===== src/rtl/multicycle_controller.sv =====
// Multi-cycle FETCH/DECODE/EXEC/MEM/WB sequencer for an RV32 datapath sharing one memory port.
// Drives datapath strobes, counts retired instructions and traps on illegal opcodes or memory timeouts.
//
// state  | meaning
// FETCH  | instruction read on the shared port; IR latched on mem_ready
// DECODE | opcode class registered; illegal opcode traps
// EXEC   | ALU operation; branches resolve and retire here
// MEM    | data read/write held until mem_ready; stores retire here
// WB     | register write-back and PC+4; R/I/LD retire here
// TRAP   | all strobes idle until reset
module multicycle_controller #(
  parameter int MEM_WAIT_MAX  = 16,
  parameter int INSTRET_WIDTH = 32
) (
  input  logic                     clock,
  input  logic                     reset,
  input  logic [6:0]               opcode,
  input  logic                     zero,
  input  logic                     mem_ready,
  output logic                     mem_req,
  output logic                     mem_is_instr,
  output logic                     memoryRead,
  output logic                     memoryWrite,
  output logic                     ir_write,
  output logic                     pc_write,
  output logic                     pc_branch,
  output logic                     rWrite,
  output logic                     memoryToRegister,
  output logic                     ALUSrc,
  output logic [1:0]               ALUOp,
  output logic [2:0]               state,
  output logic                     illegal,
  output logic                     timeout,
  output logic [INSTRET_WIDTH-1:0] instret
);

  typedef enum logic [2:0] {
    S_FETCH  = 3'd0,
    S_DECODE = 3'd1,
    S_EXEC   = 3'd2,
    S_MEM    = 3'd3,
    S_WB     = 3'd4,
    S_TRAP   = 3'd5
  } state_t;

  typedef enum logic [2:0] {
    C_NONE = 3'd0,
    C_R    = 3'd1,
    C_I    = 3'd2,
    C_LD   = 3'd3,
    C_ST   = 3'd4,
    C_BR   = 3'd5,
    C_ILL  = 3'd6
  } class_t;

  localparam int WCW = (MEM_WAIT_MAX < 2) ? 1 : $clog2(MEM_WAIT_MAX + 1);
  localparam logic [WCW-1:0] WAIT_LAST = WCW'(MEM_WAIT_MAX - 1);

  state_t   state_q, state_n;
  class_t   class_q, dec_class;
  logic [WCW-1:0] wait_cnt;
  logic     mem_phase;
  logic     wait_expire;
  logic     retire;
  logic     set_ill;
  logic     set_to;

  always_comb begin
    dec_class = C_ILL;
    case (opcode)
      7'b0110011: dec_class = C_R;
      7'b0010011: dec_class = C_I;
      7'b0000011: dec_class = C_LD;
      7'b0100011: dec_class = C_ST;
      7'b1100011: dec_class = C_BR;
      default:    dec_class = C_ILL;
    endcase
  end

  assign mem_phase   = (state_q == S_FETCH) || (state_q == S_MEM);
  // A ready arriving in the last allowed cycle wins over the timeout.
  assign wait_expire = mem_phase && !mem_ready && (wait_cnt == WAIT_LAST);

  always_ff @(posedge clock or negedge reset) begin
    if (!reset) begin
      state_q  <= S_FETCH;
      class_q  <= C_NONE;
      wait_cnt <= '0;
      illegal  <= 1'b0;
      timeout  <= 1'b0;
      instret  <= '0;
    end else begin
      state_q <= state_n;
      if (state_q == S_DECODE) class_q <= dec_class;
      if (!mem_phase || (state_n != state_q)) wait_cnt <= '0;
      else if (!mem_ready) wait_cnt <= wait_cnt + WCW'(1);
      if (set_ill) illegal <= 1'b1;
      if (set_to) timeout <= 1'b1;
      if (retire) instret <= instret + INSTRET_WIDTH'(1);
    end
  end

  always_comb begin
    state_n = state_q;
    retire  = 1'b0;
    set_ill = 1'b0;
    set_to  = 1'b0;
    case (state_q)
      S_FETCH: begin
        if (mem_ready) state_n = S_DECODE;
        else if (wait_expire) begin
          state_n = S_TRAP;
          set_to  = 1'b1;
        end
      end
      S_DECODE: begin
        if (dec_class == C_ILL) begin
          state_n = S_TRAP;
          set_ill = 1'b1;
        end else begin
          state_n = S_EXEC;
        end
      end
      S_EXEC: begin
        case (class_q)
          C_R, C_I:   state_n = S_WB;
          C_LD, C_ST: state_n = S_MEM;
          C_BR: begin
            state_n = S_FETCH;
            retire  = 1'b1;
          end
          default:    state_n = S_FETCH;
        endcase
      end
      S_MEM: begin
        if (mem_ready) begin
          if (class_q == C_LD) state_n = S_WB;
          else begin
            state_n = S_FETCH;
            retire  = 1'b1;
          end
        end else if (wait_expire) begin
          state_n = S_TRAP;
          set_to  = 1'b1;
        end
      end
      S_WB: begin
        state_n = S_FETCH;
        retire  = 1'b1;
      end
      S_TRAP:  state_n = S_TRAP;
      default: state_n = S_FETCH;
    endcase
  end

  always_comb begin
    mem_req          = 1'b0;
    mem_is_instr     = 1'b0;
    memoryRead       = 1'b0;
    memoryWrite      = 1'b0;
    ir_write         = 1'b0;
    pc_write         = 1'b0;
    pc_branch        = 1'b0;
    rWrite           = 1'b0;
    memoryToRegister = 1'b0;
    ALUSrc           = 1'b0;
    ALUOp            = 2'b00;
    case (state_q)
      S_FETCH: begin
        mem_req      = 1'b1;
        mem_is_instr = 1'b1;
        memoryRead   = 1'b1;
        ir_write     = mem_ready;
      end
      S_EXEC: begin
        case (class_q)
          C_R: ALUOp = 2'b10;
          C_I: begin
            ALUOp  = 2'b10;
            ALUSrc = 1'b1;
          end
          C_LD, C_ST: ALUSrc = 1'b1;
          C_BR: begin
            ALUOp     = 2'b01;
            pc_write  = 1'b1;
            pc_branch = zero;
          end
          default: ALUOp = 2'b00;
        endcase
      end
      S_MEM: begin
        mem_req     = 1'b1;
        ALUSrc      = 1'b1;
        memoryRead  = (class_q == C_LD);
        memoryWrite = (class_q == C_ST);
        pc_write    = mem_ready && (class_q == C_ST);
      end
      S_WB: begin
        rWrite           = 1'b1;
        pc_write         = 1'b1;
        memoryToRegister = (class_q == C_LD);
        ALUOp            = (class_q == C_LD) ? 2'b00 : 2'b10;
        ALUSrc           = (class_q != C_R);
      end
      default: ALUOp = 2'b00;
    endcase
    // Reset is asynchronous, so strobes must fall without waiting for a clock edge.
    if (!reset) begin
      mem_req          = 1'b0;
      mem_is_instr     = 1'b0;
      memoryRead       = 1'b0;
      memoryWrite      = 1'b0;
      ir_write         = 1'b0;
      pc_write         = 1'b0;
      pc_branch        = 1'b0;
      rWrite           = 1'b0;
      memoryToRegister = 1'b0;
      ALUSrc           = 1'b0;
      ALUOp            = 2'b00;
    end
  end

  assign state = state_q;

endmodule


===== config.mk =====
export PLATFORM = ihp-sg13g2
export DESIGN_NAME = multicycle_controller
export DESIGN_NICKNAME = d
export VERILOG_FILES = /design/src/rtl/multicycle_controller.sv
export SDC_FILE = /design/constraint.sdc
export NUM_CORES = 1
export LEC_CHECK = 0
export ABC_CLOCK_PERIOD_IN_PS = 1900
export BUFFER_PORTS_ARGS = -buffer_cell sg13g2_buf_2
export CAP_MARGIN = 20
export CORE_MARGIN = 22
export CORE_UTILIZATION = 42
export CTS_BUF_LIST = sg13g2_buf_8
export CTS_CLUSTER_SIZE = 8
export DETAILED_ROUTE_END_ITERATION = 6
export PLACE_DENSITY = 0.63
export REMOVE_ABC_BUFFERS = 1
export SLEW_MARGIN = 20
export SYNTH_ARGS = -nofsm -noshare
export SYNTH_HDL_FRONTEND = slang
export SYNTH_SLANG_ARGS = --single-unit

===== constraint.sdc =====
create_clock -name clock -period 1.9 [get_ports clock]
set_input_delay 0.57 -clock clock [delete_from_list [all_inputs] [get_ports clock]]
set_output_delay 0.57 -clock clock [all_outputs]
set_load 0.05 [all_outputs]

# Word level (Yosys, flattened, before mapping)
# Cells that the tools add are included.
# Widths: inputs -> output; s select.
dict set report totals {
  reg_bits 45
  output_inout_bits 49
}
dict set report classes {
  n_addsub 2
  n_eq_ne 20
  muxes 45
  n_reduce_logical 12
}
# op n
set ops {}
lappend ops {{$add 32x1->32 const B} 1}
lappend ops {{$pmux 3 s5} 2}
lappend ops {{$mux 1} 27}
lappend ops {{$eq 3x3->1 const B} 5}
lappend ops {{$mux 3} 5}
lappend ops {{$eq 7x6->1 const B} 2}
lappend ops {{$eq 3x2->1 const B} 4}
lappend ops {{$mux 5} 2}
lappend ops {{$pmux 1 s3} 3}
lappend ops {{$pmux 2 s2} 2}
lappend ops {{$eq 7x2->1 const B} 1}
lappend ops {{$eq 7x5->1 const B} 1}
lappend ops {{$eq 7x7->1 const B} 1}
lappend ops {{$eq 3x1->1 const B} 2}
lappend ops {{$pmux 3 s2} 1}
lappend ops {{$reduce_or 2->1} 3}
lappend ops {{$add 5x1->5 const B} 1}
lappend ops {{$eq 5x4->1 const B} 1}
lappend ops {{$mux 2} 2}
lappend ops {{$logic_and 1x1->1} 3}
lappend ops {{$logic_not 3->1} 1}
lappend ops {{$ne 3x1->1 const B} 1}
lappend ops {{$ne 3x3->1} 1}
lappend ops {{$reduce_or 3->1} 1}
lappend ops {{4 further kinds} 6}

# Longest topological paths before layout
# Gate-level depths: netlist of run 1.
dict set report logic_depth {
  word_depth 10
  mapped_depth 8
  ltp_nobuf 5
}

# Worst setup path before layout of run 1
# OpenSTA, ideal clock, no wires.
dict set report synth_timing {
  kind {in2out}
  startpoint {input port reset}
  endpoint {output port pc_branch}
  t_arrival_ns 1.564
  required_ns 1.330
  path_slack_ns -0.234
  path_stages 3
  path_buffers 0
  path_cell_list {nand2_1 > nor3_1 > and2_1}
}
dict set report synth_between {
  elab_chain_len 1
}
# item line
set synth_rtl {}
lappend synth_rtl {{from (decl)} 16} ;# input logic reset,
lappend synth_rtl {{$mux 1} 208} ;# if (!reset) begin
lappend synth_rtl {{to (decl)} 26} ;# output logic pc_branch,
# No other way between the ends.

# Worst setup path after layout of run 1
# Ends and elaborated chain as after synthesis.

==> results of run 1 <==
[registers in the layout (all words and copies together), names as in the netlist]
register / flops
class_q: 3
illegal: 1
instret: 32
state: 3
timeout: 1
wait_cnt: 5
[stage by stage]
stage               setup WS (ps)  hold slack, ps  instances
floorplan                  -235.7           259.7        234
global placement            149.6           266.1        314
detailed placement          129.0           271.9        314
CTS                         126.2           281.4        326
global route                55.49           293.1        326
finish                      125.3           278.1        326
[logic make-up (layout without fill, tap and decap cells)]
family	after synthesis	count (layout)
buffers and inverters	17	101
AO/OA/AOI/OAI	24	24
AND/OR/NAND/NOR	117	117
multiplexers	1	1
flip-flops	45	45
XOR/XNOR	38	38
[cell type report]
class                           count  area, um^2
Fill cell                         595        4835
Multi-Input combinational cell    180        1945
Sequential cell                    45        2205
Clock inverter                      3       16.33
Timing Repair Buffer               80       691.3
Clock buffer                        9       212.3
Inverter                            9       48.99
[power by group through the flow]
stage	combinational (mW)	clock (mW)	sequential [mW]
floorplan	0.270	0	1.60
global placement	0.604	0	1.48
detailed placement	0.605	0	1.48
CTS	0.607	0.598	1.47
global route	0.652	0.630	1.48
finish	0.604	0.583	1.47
[routing by layer]
layer	global-route usage [%]	vias to the layer above	share of wire [%]
Metal1	-	1041	-
Metal2	14.38	852	58
Metal3	8.224	22	41
Metal4	0	0	1.1
Metal5	0	-	0
[worst max-delay path by stage]
stage,endpoint,slack [ps],startpoint,cells past startpoint
floorplan,pc_branch,-240,reset,3
global placement,pc_branch,150,reset,5
detailed placement,pc_branch,130,reset,5
CTS,pc_branch,130,reset,5
global route,pc_branch,60,reset,5
finish,pc_branch,130,reset,5
[layout by cell type (no fill, tap or decap)]
cell / netlist / routed
nand4_1: 15 / 15
a21oi_1: 9 / 9
and2_1: 12 / 12
or3_1: 2 / 2
buf_1: 2 / 19
nor2b_1: 4 / 4
inv_1: 9 / 12
nor3_1: 14 / 14
nand2b_2: 2 / 2
nor2_2: 1 / 1
dfrbpq_1: 45 / 45
nor2_1: 19 / 19
nand3b_1: 3 / 3
nand2b_1: 6 / 6
nor4_1: 2 / 2
nor3_2: 2 / 2
mux2_1: 1 / 1
a22oi_1: 2 / 2
o21ai_1: 8 / 8
and3_1: 2 / 2
nand3_1: 12 / 12
nand2_1: 11 / 11
a21o_1: 5 / 5
xnor2_1: 26 / 26
buf_2: 1 / 61
or2_1: 1 / 1
and4_1: 7 / 7
xor2_1: 12 / 12
buf_8: 4 / 9
and3_2: 2 / 2
[critical path, stage by stage]
cell and delay (ps):
buf_2 80, nand2_1 130, nor3_1 160, and2_1 120, buf_2 140
==> results.py, run 1 <==
metrics = {
    "sta": {
        "hold_viol": 0,
        "drv_slew": 0,
        "skew_ps": 2.951,
        "period_needed_ps": 1775,
        "post-route-period-util_pct": 93.41,
        "drv_fanout": 0,
        "slew_headroom_pct": 90.79,
        "tns_ps": 0,
        "tightest_slew_ps": 230.9,
        "max_clock_freq_ghz": 0.5635,
        "setup_viol": 0,
        "rsz0062_at_grt": "no",
    },
    "synth": {
        "syn-cell-area_um2": 4331,
        "synth-seq-cells": 45,
        "avgSynthCellArea_um2": 17.90,
        "synthMostInstantiatedCell": "dfrbpq_1",
        "synth_area_leaders": "dfrbpq_1 (51%), xnor2_1 (8.7%), xor2_1 (4.0%)",
        "synth_xor_xnor_area_share_pct": 12.74,
        "synth_top_area_share_pct": 50.90,
        "ys_warn_count": 1,
        "synth_area_leader_cell": "dfrbpq_1",
        "ys_seq_area_share_pct": 50.90,
        "synth_comb_area_leader": "simple AND/OR/NAND/NOR gates",
        "yosys-top-cells-count": "dfrbpq_1 (45), xnor2_1 (26), nor2_1 (19)",
        "ys.flop_type": "dfrbpq_1",
        "synth_mux_area_share_pct": 0.4189,
        "synthSimpleGateAreaFrac_pct": 26.23,
        "synth_compound_area_share_pct": 5.528,
        "syn_inst": 242,
        "synth.distinct_cells": 31,
    },
    "critical_path": {
        "r2r_slack_ps": 420,
        "r2r_end": "instret[9]",
        "end_kind": "primary output",
        "required_ps": 1330,
        "critical_path_class": "input pin to primary output",
        "cp_data_arrival_time_ps": 1200,
        "startpoint_type": "input pin",
        "critPathMaxFanout": 5,
        "reg2regPathDepth": 7,
        "reg2reg_from": "state[0]",
    },
    "floorplanning": {
        "die_x_um": 145.5,
        "start_util_pct": 43.51,
        "ioPinCount": 60,
        "n_tap_cell": 0,
        "core_area_um2": 9954,
        "rows": 26,
        "die_area_um2": 21180,
        "die_h_um": 145.5,
    },
    "min_path": {
        "hp-class": "flop to flop",
        "min_to": "wait_cnt[4]",
        "worstHoldPathCells": 1,
        "worst_hold_startpoint": "wait_cnt[4]",
    },
    "clocking": {
        "cts_sinks": 45,
        "cts_root_buffer": "buf_8",
        "path_clk_slew_ps": 30,
        "cts_setup_buffers": 0,
        "worstSkewPairLatency_ps": 170,
        "cts_buffer_depth": 2,
        "cts_inserted_buffers": 9,
        "h-tree-depth": 3,
        "cts_tree": "built",
        "cts_resized": 0,
        "cts_hold_buf": 0,
    },
    "route": {
        "route.metal4.wl_um": 92,
        "wl_per_cell_um": 25.17,
        "ant_nets": 0,
        "drt-total-wl_um": 8204,
        "route.detailed.drc": 0,
        "drt_iter0_drc": 80,
        "vias": 1915,
        "wl_metal3_um": 3371,
        "wl_metal2_um": 4739,
        "dr.pass1.iters": 4,
        "avgViaCountPerCell": 5.874,
    },
    "power": {
        "powerDensity_nw_per_um2": 518.7,
        "internal-power_mw": 1.937,
        "net-switching-power_mw": 0.7173,
        "p_leak_nw": 324.7,
        "clkPwrFrac_pct": 22.0,
        "vdd_drop_max_v": 0.01414,
        "power_frac_seq_pct": 55.3,
        "swShare_pct": 27.02,
        "design_power_total_mw": 2.655,
        "power_frac_comb_pct": 22.7,
    },
    "grt": {
        "grt_usage_pct": 5.463,
        "grt_pass1_wl_um": 13020,
        "grt_pass1_vias": 2020,
        "gr-total-overflow": 0,
        "grt_start_max_net_pins": 9,
        "grt_antenna_before_repair": 0,
    },
    "final_layout": {
        "nets": 336,
        "layout-drive-gt1-share_pct": 23.62,
        "fin_util_pct": 51.42,
        "fin_area_um2": 5118,
        "diodes": 0,
        "syn_to_final_growth_pct": 18.18,
    },
    "outcome": {
        "status": "finished, final reports clean",
    },
    "placement": {
        "dp_hpwl_um": 6579,
        "place.port_buffers": 59,
        "routabilityCongestion": 0.4992,
        "place_area_um2": 4890,
    },
    "run": {
        "drv_cap": 0,
    },
}
(Power assumes the default switching activity.)
==> run 2: changes to the inputs <==
--- a/config.mk
+++ b/config.mk
@@ -5,7 +5,7 @@
 export SDC_FILE = /design/constraint.sdc
 export NUM_CORES = 1
 export LEC_CHECK = 0
-export ABC_CLOCK_PERIOD_IN_PS = 1900
+export ABC_CLOCK_PERIOD_IN_PS = 2000
 export BUFFER_PORTS_ARGS = -buffer_cell sg13g2_buf_2
 export CAP_MARGIN = 20
 export CORE_MARGIN = 22
==> constraint.sdc (replaced) <==
create_clock -name clock -period 2 [get_ports clock]
set_input_delay 0.6 -clock clock [delete_from_list [all_inputs] [get_ports clock]]
set_output_delay 0.6 -clock clock [all_outputs]
set_load 0.05 [all_outputs]
==> run 2 against run 1 <==
Compared with the run above:
- cell count is 1.2% lower
- die area did not move
- total power is 5.1% lower
- critical path depth increased by 2
- clock skew rose by 1.2 ps
- sequential share of layout area up 0.28 points
- critical endpoint is now pc_write
==> results.py, run 2 (synthesis results as in run 1) <==
metrics = {
    "outcome": {
        "status": "finished, final reports clean",
    },
    "route": {
        "dr.pass1.iters": 4,
        "route.detailed.drc": 0,
        "drt_iter0_drc": 98,
        "drt-total-wl_um": 8148,
        "wl_per_cell_um": 25.30,
        "ant_nets": 0,
        "vias": 1886,
        "avgViaCountPerCell": 5.857,
    },
    "critical_path": {
        "critPathMaxFanout": 5,
        "end_kind": "primary output",
        "critPathBufInv": 4,
        "startpoint_type": "input pin",
        "cp_data_arrival_time_ps": 1290,
        "crit_family": "buffers and inverters",
        "slowest_delay_ps": 140,
        "crit_chain": "buf_2 -> inv_1 -> nor3_1 -> and2_1 -> a22oi_1 -> inv_1 -> buf_2",
        "required_ps": 1400,
        "cp_slowest_cell": "buf_2",
        "critical_path_class": "input pin to primary output",
    },
    "floorplanning": {
        "die_area_um2": 21180,
        "n_tap_cell": 0,
        "rows": 26,
        "die_h_um": 145.5,
        "ioPinCount": 60,
        "die_x_um": 145.5,
        "core_area_um2": 9954,
        "start_util_pct": 43.51,
    },
    "final_layout": {
        "mostFrequentLayoutCells": "buf_2 (59), dfrbpq_1 (45), xnor2_1 (26)",
        "max_flop_register": "instret",
        "diodes": 0,
        "largest_reg_flops": 32,
        "nets": 332,
        "layout-drive-gt1-share_pct": 23.29,
        "largestRegisters": "instret x32, wait_cnt x5",
        "final_common_cell": "buf_2",
        "syn_to_final_growth_pct": 17.43,
    },
    "power": {
        "powerDensity_nw_per_um2": 495.4,
        "vdd_drop_max_v": 0.004399,
        "p_leak_nw": 328.5,
        "design_power_total_mw": 2.519,
    },
    "grt": {
        "grt_start_max_net_pins": 9,
        "gr-total-overflow": 0,
        "grt_antenna_before_repair": 0,
        "grt_pass1_wl_um": 12900,
        "grt_usage_pct": 5.378,
        "grt_pass1_vias": 1996,
    },
    "sta": {
        "post-route-period-util_pct": 94.43,
        "rsz0062_at_grt": "no",
        "tightest_slew_ps": 233.7,
        "slew_headroom_pct": 90.68,
        "tns_ps": 0,
        "setup_viol": 0,
        "skew_ps": 4.178,
        "drv_fanout": 0,
        "period_needed_ps": 1889,
        "drv_slew": 0,
        "max_clock_freq_ghz": 0.5295,
        "hold_slack_ps": 277.8,
        "hold_viol": 0,
        "worst_slack_ps": 111.4,
    },
    "clocking": {
        "cts_setup_buffers": 0,
        "cts_buffer_depth": 2,
        "path_clk_slew_ps": 30,
        "cts_tree": "built",
        "worstSkewPairLatency_ps": 170,
        "cts_sinks": 45,
        "cts_root_buffer": "buf_8",
        "h-tree-depth": 3,
        "cts_hold_buf": 0,
        "cts_inserted_buffers": 9,
        "cts_resized": 0,
    },
    "run": {
        "drv_cap": 0,
    },
    "placement": {
        "pre_cts_ws_ps": 129.1,
        "dp_hpwl_um": 6493,
        "routabilityCongestion": 0.4976,
        "place.port_buffers": 59,
    },
    "min_path": {
        "hp-class": "flop to flop",
    },
}
==> run 2: cell types whose count changed in the layout (fill, tap and decap cells not counted) <==
| cell | previous run | this run |
|---|---|---|
| buf_1 | 19 | 17 |
| buf_2 | 61 | 59 |
==> run 2: stage by stage <==
step | area, um^2 | utilization, % | std cells
after floorplan | 4199 | - | 234
after global placement | 4857 | 48.80 | 310
after detailed placement | 4857 | 48.80 | 310
after CTS | 5086 | 51.09 | 322
after global routing | 5086 | 51.09 | 322
final | 5086 | 51.09 | 322
==> run 2: metal layers <==
metal / global-route usage [%] / vias to the layer above / wire, um
Metal5: 0 / - / 0
Metal2: 14.38 / 838 / 4794
Metal1: - / 1030 / -
Metal4: 0 / 0 / 78
Metal3: 7.928 / 18 / 3275
==> run 2: worst paths after layout <==
| kind | from | end | slack [ps] | cells after the start |
|---|---|---|---|---|
| setup / recovery | reset | pc_write | 110 | 7 |
| hold / removal | instret[31] | instret[31] | 280 | 1 |
| setup reg to reg | state[0] | instret[4] | 460 | 7 |
| hold reg to reg | instret[31] | instret[31] | 280 | 1 |
| max in group asynchronous | reset | instret[14] | 820 | 3 |
| min in group asynchronous | reset | illegal | 620 | 1 |
==> run 2: worst register-to-register path: cells and delay by family, from the launching register on <==
| family | cells | stage delay (ps) |
|---|---|---|
| XOR/XNOR | 1 | 110 |
| buffers and inverters | 2 | 370 |
| flip-flops | 1 | 220 |
| AND/OR/NAND/NOR | 4 | 720 |
==> run 2: area by class of cell <==
cell class	instances	area, um^2
Multi-Input combinational cell	180	1945
Clock inverter	3	16.33
Sequential cell	45	2205
Clock buffer	9	212.3
Inverter	9	48.99
Timing Repair Buffer	76	658.6
Fill cell	586	4868
==> run 2: power breakdown <==
part / total [mW] / switching [mW] / internal (mW)
registers: 1.39 / 0.0714 / 1.32
clock network: 0.558 / 0.223 / 0.335
logic: 0.568 / 0.388 / 0.180
total: 2.52 / 0.682 / 1.84
==> run 3: changes to the inputs <==
--- a/config.mk
+++ b/config.mk
@@ -13,6 +13,7 @@
 export CTS_BUF_LIST = sg13g2_buf_8
 export CTS_CLUSTER_SIZE = 8
 export DETAILED_ROUTE_END_ITERATION = 6
+export GPL_TIMING_DRIVEN = 0
 export PLACE_DENSITY = 0.63
 export REMOVE_ABC_BUFFERS = 1
 export SLEW_MARGIN = 20
==> run 3 against run 2 <==
Compared with the run above:
- flip-flop and latch count unchanged
- clock skew fell by 2.8 ps
- first-iteration DRC count grew 43%
- maximum frequency fell by 2.0%
==> results.py, run 3 (synthesis results as in run 1) <==
metrics = {
    "power": {
        "vdd_drop_max_v": 0.006658,
        "powerDensity_nw_per_um2": 493.7,
        "design_power_total_mw": 2.538,
        "p_leak_nw": 327.0,
    },
    "route": {
        "wl_per_cell_um": 25.61,
        "dr.pass1.iters": 4,
        "drt_iter0_drc": 140,
        "vias": 1924,
        "ant_nets": 0,
        "drt-total-wl_um": 8350,
        "avgViaCountPerCell": 5.902,
        "route.detailed.drc": 0,
    },
    "sta": {
        "post-route-period-util_pct": 96.32,
        "drv_slew": 0,
        "hold_slack_ps": 276.4,
        "max_clock_freq_ghz": 0.5191,
        "slew_headroom_pct": 90.42,
        "hold_viol": 0,
        "tightest_slew_ps": 240.2,
        "drv_fanout": 0,
        "skew_ps": 1.343,
        "tns_ps": 0,
        "period_needed_ps": 1926,
        "rsz0062_at_grt": "no",
        "setup_viol": 0,
    },
    "final_layout": {
        "max_flop_register": "instret",
        "nets": 336,
        "layout-drive-gt1-share_pct": 23.93,
        "syn_to_final_growth_pct": 18.73,
        "mostFrequentLayoutCells": "buf_2 (58), dfrbpq_1 (45), xnor2_1 (26)",
        "final_common_cell": "buf_2",
        "diodes": 0,
        "largest_reg_flops": 32,
        "largestRegisters": "instret x32, wait_cnt x5",
        "fin_util_pct": 51.66,
        "fillers": 579,
    },
    "clocking": {
        "cts_hold_buf": 0,
        "cts_tree": "built",
        "worstSkewPairLatency_ps": 170,
        "h-tree-depth": 3,
        "cts_setup_buffers": 0,
        "cts_buffer_depth": 2,
        "path_clk_slew_ps": 30,
        "cts_inserted_buffers": 9,
        "cts_root_buffer": "buf_8",
        "cts_sinks": 45,
    },
    "placement": {
        "place.port_buffers": 59,
        "dp_hpwl_um": 6591,
        "routabilityCongestion": 0.4937,
    },
    "grt": {
        "grt_start_max_net_pins": 9,
        "grt_pass1_wl_um": 12950,
        "grt_usage_pct": 5.439,
        "grt_antenna_before_repair": 0,
        "gr-total-overflow": 0,
        "grt_pass1_vias": 2033,
    },
    "critical_path": {
        "reg2reg_from": "state[2]",
        "cp_data_arrival_time_ps": 1330,
        "critical_path_class": "input pin to primary output",
        "required_ps": 1400,
        "r2r_end": "instret[4]",
        "worstSetupStartpoint": "reset",
        "reg2regPathDepth": 8,
        "startpoint_type": "input pin",
        "end_kind": "primary output",
        "r2r_slack_ps": 310,
        "critPathMaxFanout": 8,
    },
    "min_path": {
        "min_to": "instret[31]",
        "worst_hold_startpoint": "instret[31]",
        "worstHoldPathCells": 1,
        "hp-class": "flop to flop",
    },
    "floorplanning": {
        "die_h_um": 145.5,
        "start_util_pct": 43.51,
        "rows": 26,
        "core_area_um2": 9954,
        "n_tap_cell": 0,
        "die_area_um2": 21180,
        "ioPinCount": 60,
        "die_x_um": 145.5,
    },
    "outcome": {
        "status": "finished, final reports clean",
    },
    "run": {
        "drv_cap": 0,
    },
}
[run 3: cell count changes in the layout (fill, tap and decap cells not counted), sizes merged]
| cell | before | now |
|---|---|---|
| buf | 85 | 89 |
[run 3: area by class of cell]
cell class | instances | area [um^2] | share of cell area [%]
repair buffers | 80 | 709.4 | 13.80
clock buffers | 9 | 212.3 | 4.128
flip-flops and latches | 45 | 2205 | 42.87
multi-input cells | 180 | 1949 | 37.90
clock inverters | 3 | 16.33 | 0.3176
inverters | 9 | 50.80 | 0.9880
[run 3: metal layers]
metal,global-route usage (%),wire length [um]
Metal5,0,0
Metal4,0.04343,173
Metal3,7.862,3345
Metal2,14.70,4832
[run 3: critical path, cell delays in order]
cell,delay (ps)
buf_2,80
buf_8,100
inv_2,50
nor3_1,120
and2_1,130
a22oi_1,80
inv_1,50
buf_4,120
[run 3: worst max path at each step]
stage | to | slack (ps) | cells past startpoint
CTS | pc_branch | 4 | 6
global placement | pc_branch | -470 | 5
detailed placement | pc_write | -170 | 8
global route | pc_write | 20 | 8
finish | pc_write | 70 | 8
floorplan | pc_branch | -200 | 3
[run 3: through the flow]
stage / cell area [um^2] / cells / setup WS [ps]
after global routing: 5142 / 326 / 19.96
after CTS: 5129 / 326 / 3.508
after detailed placement: 4886 / 314 / -170.0
after floorplan: 4199 / 234 / -195.7
final: 5142 / 326 / 73.54
after global placement: 4734 / 293 / -465.1
[run 3: power by group]
part / total (mW) / switching [mW] / internal, mW
clock network: 0.561 / 0.226 / 0.335
logic: 0.602 / 0.412 / 0.189
registers: 1.38 / 0.0535 / 1.32
total: 2.54 / 0.692 / 1.85
[run 3: repair_timing]
item,CTS,global route
endpoints found under the hold margin,0,0
pin swaps,0,0
setup endpoints to repair,7,4
resized for setup,4,2
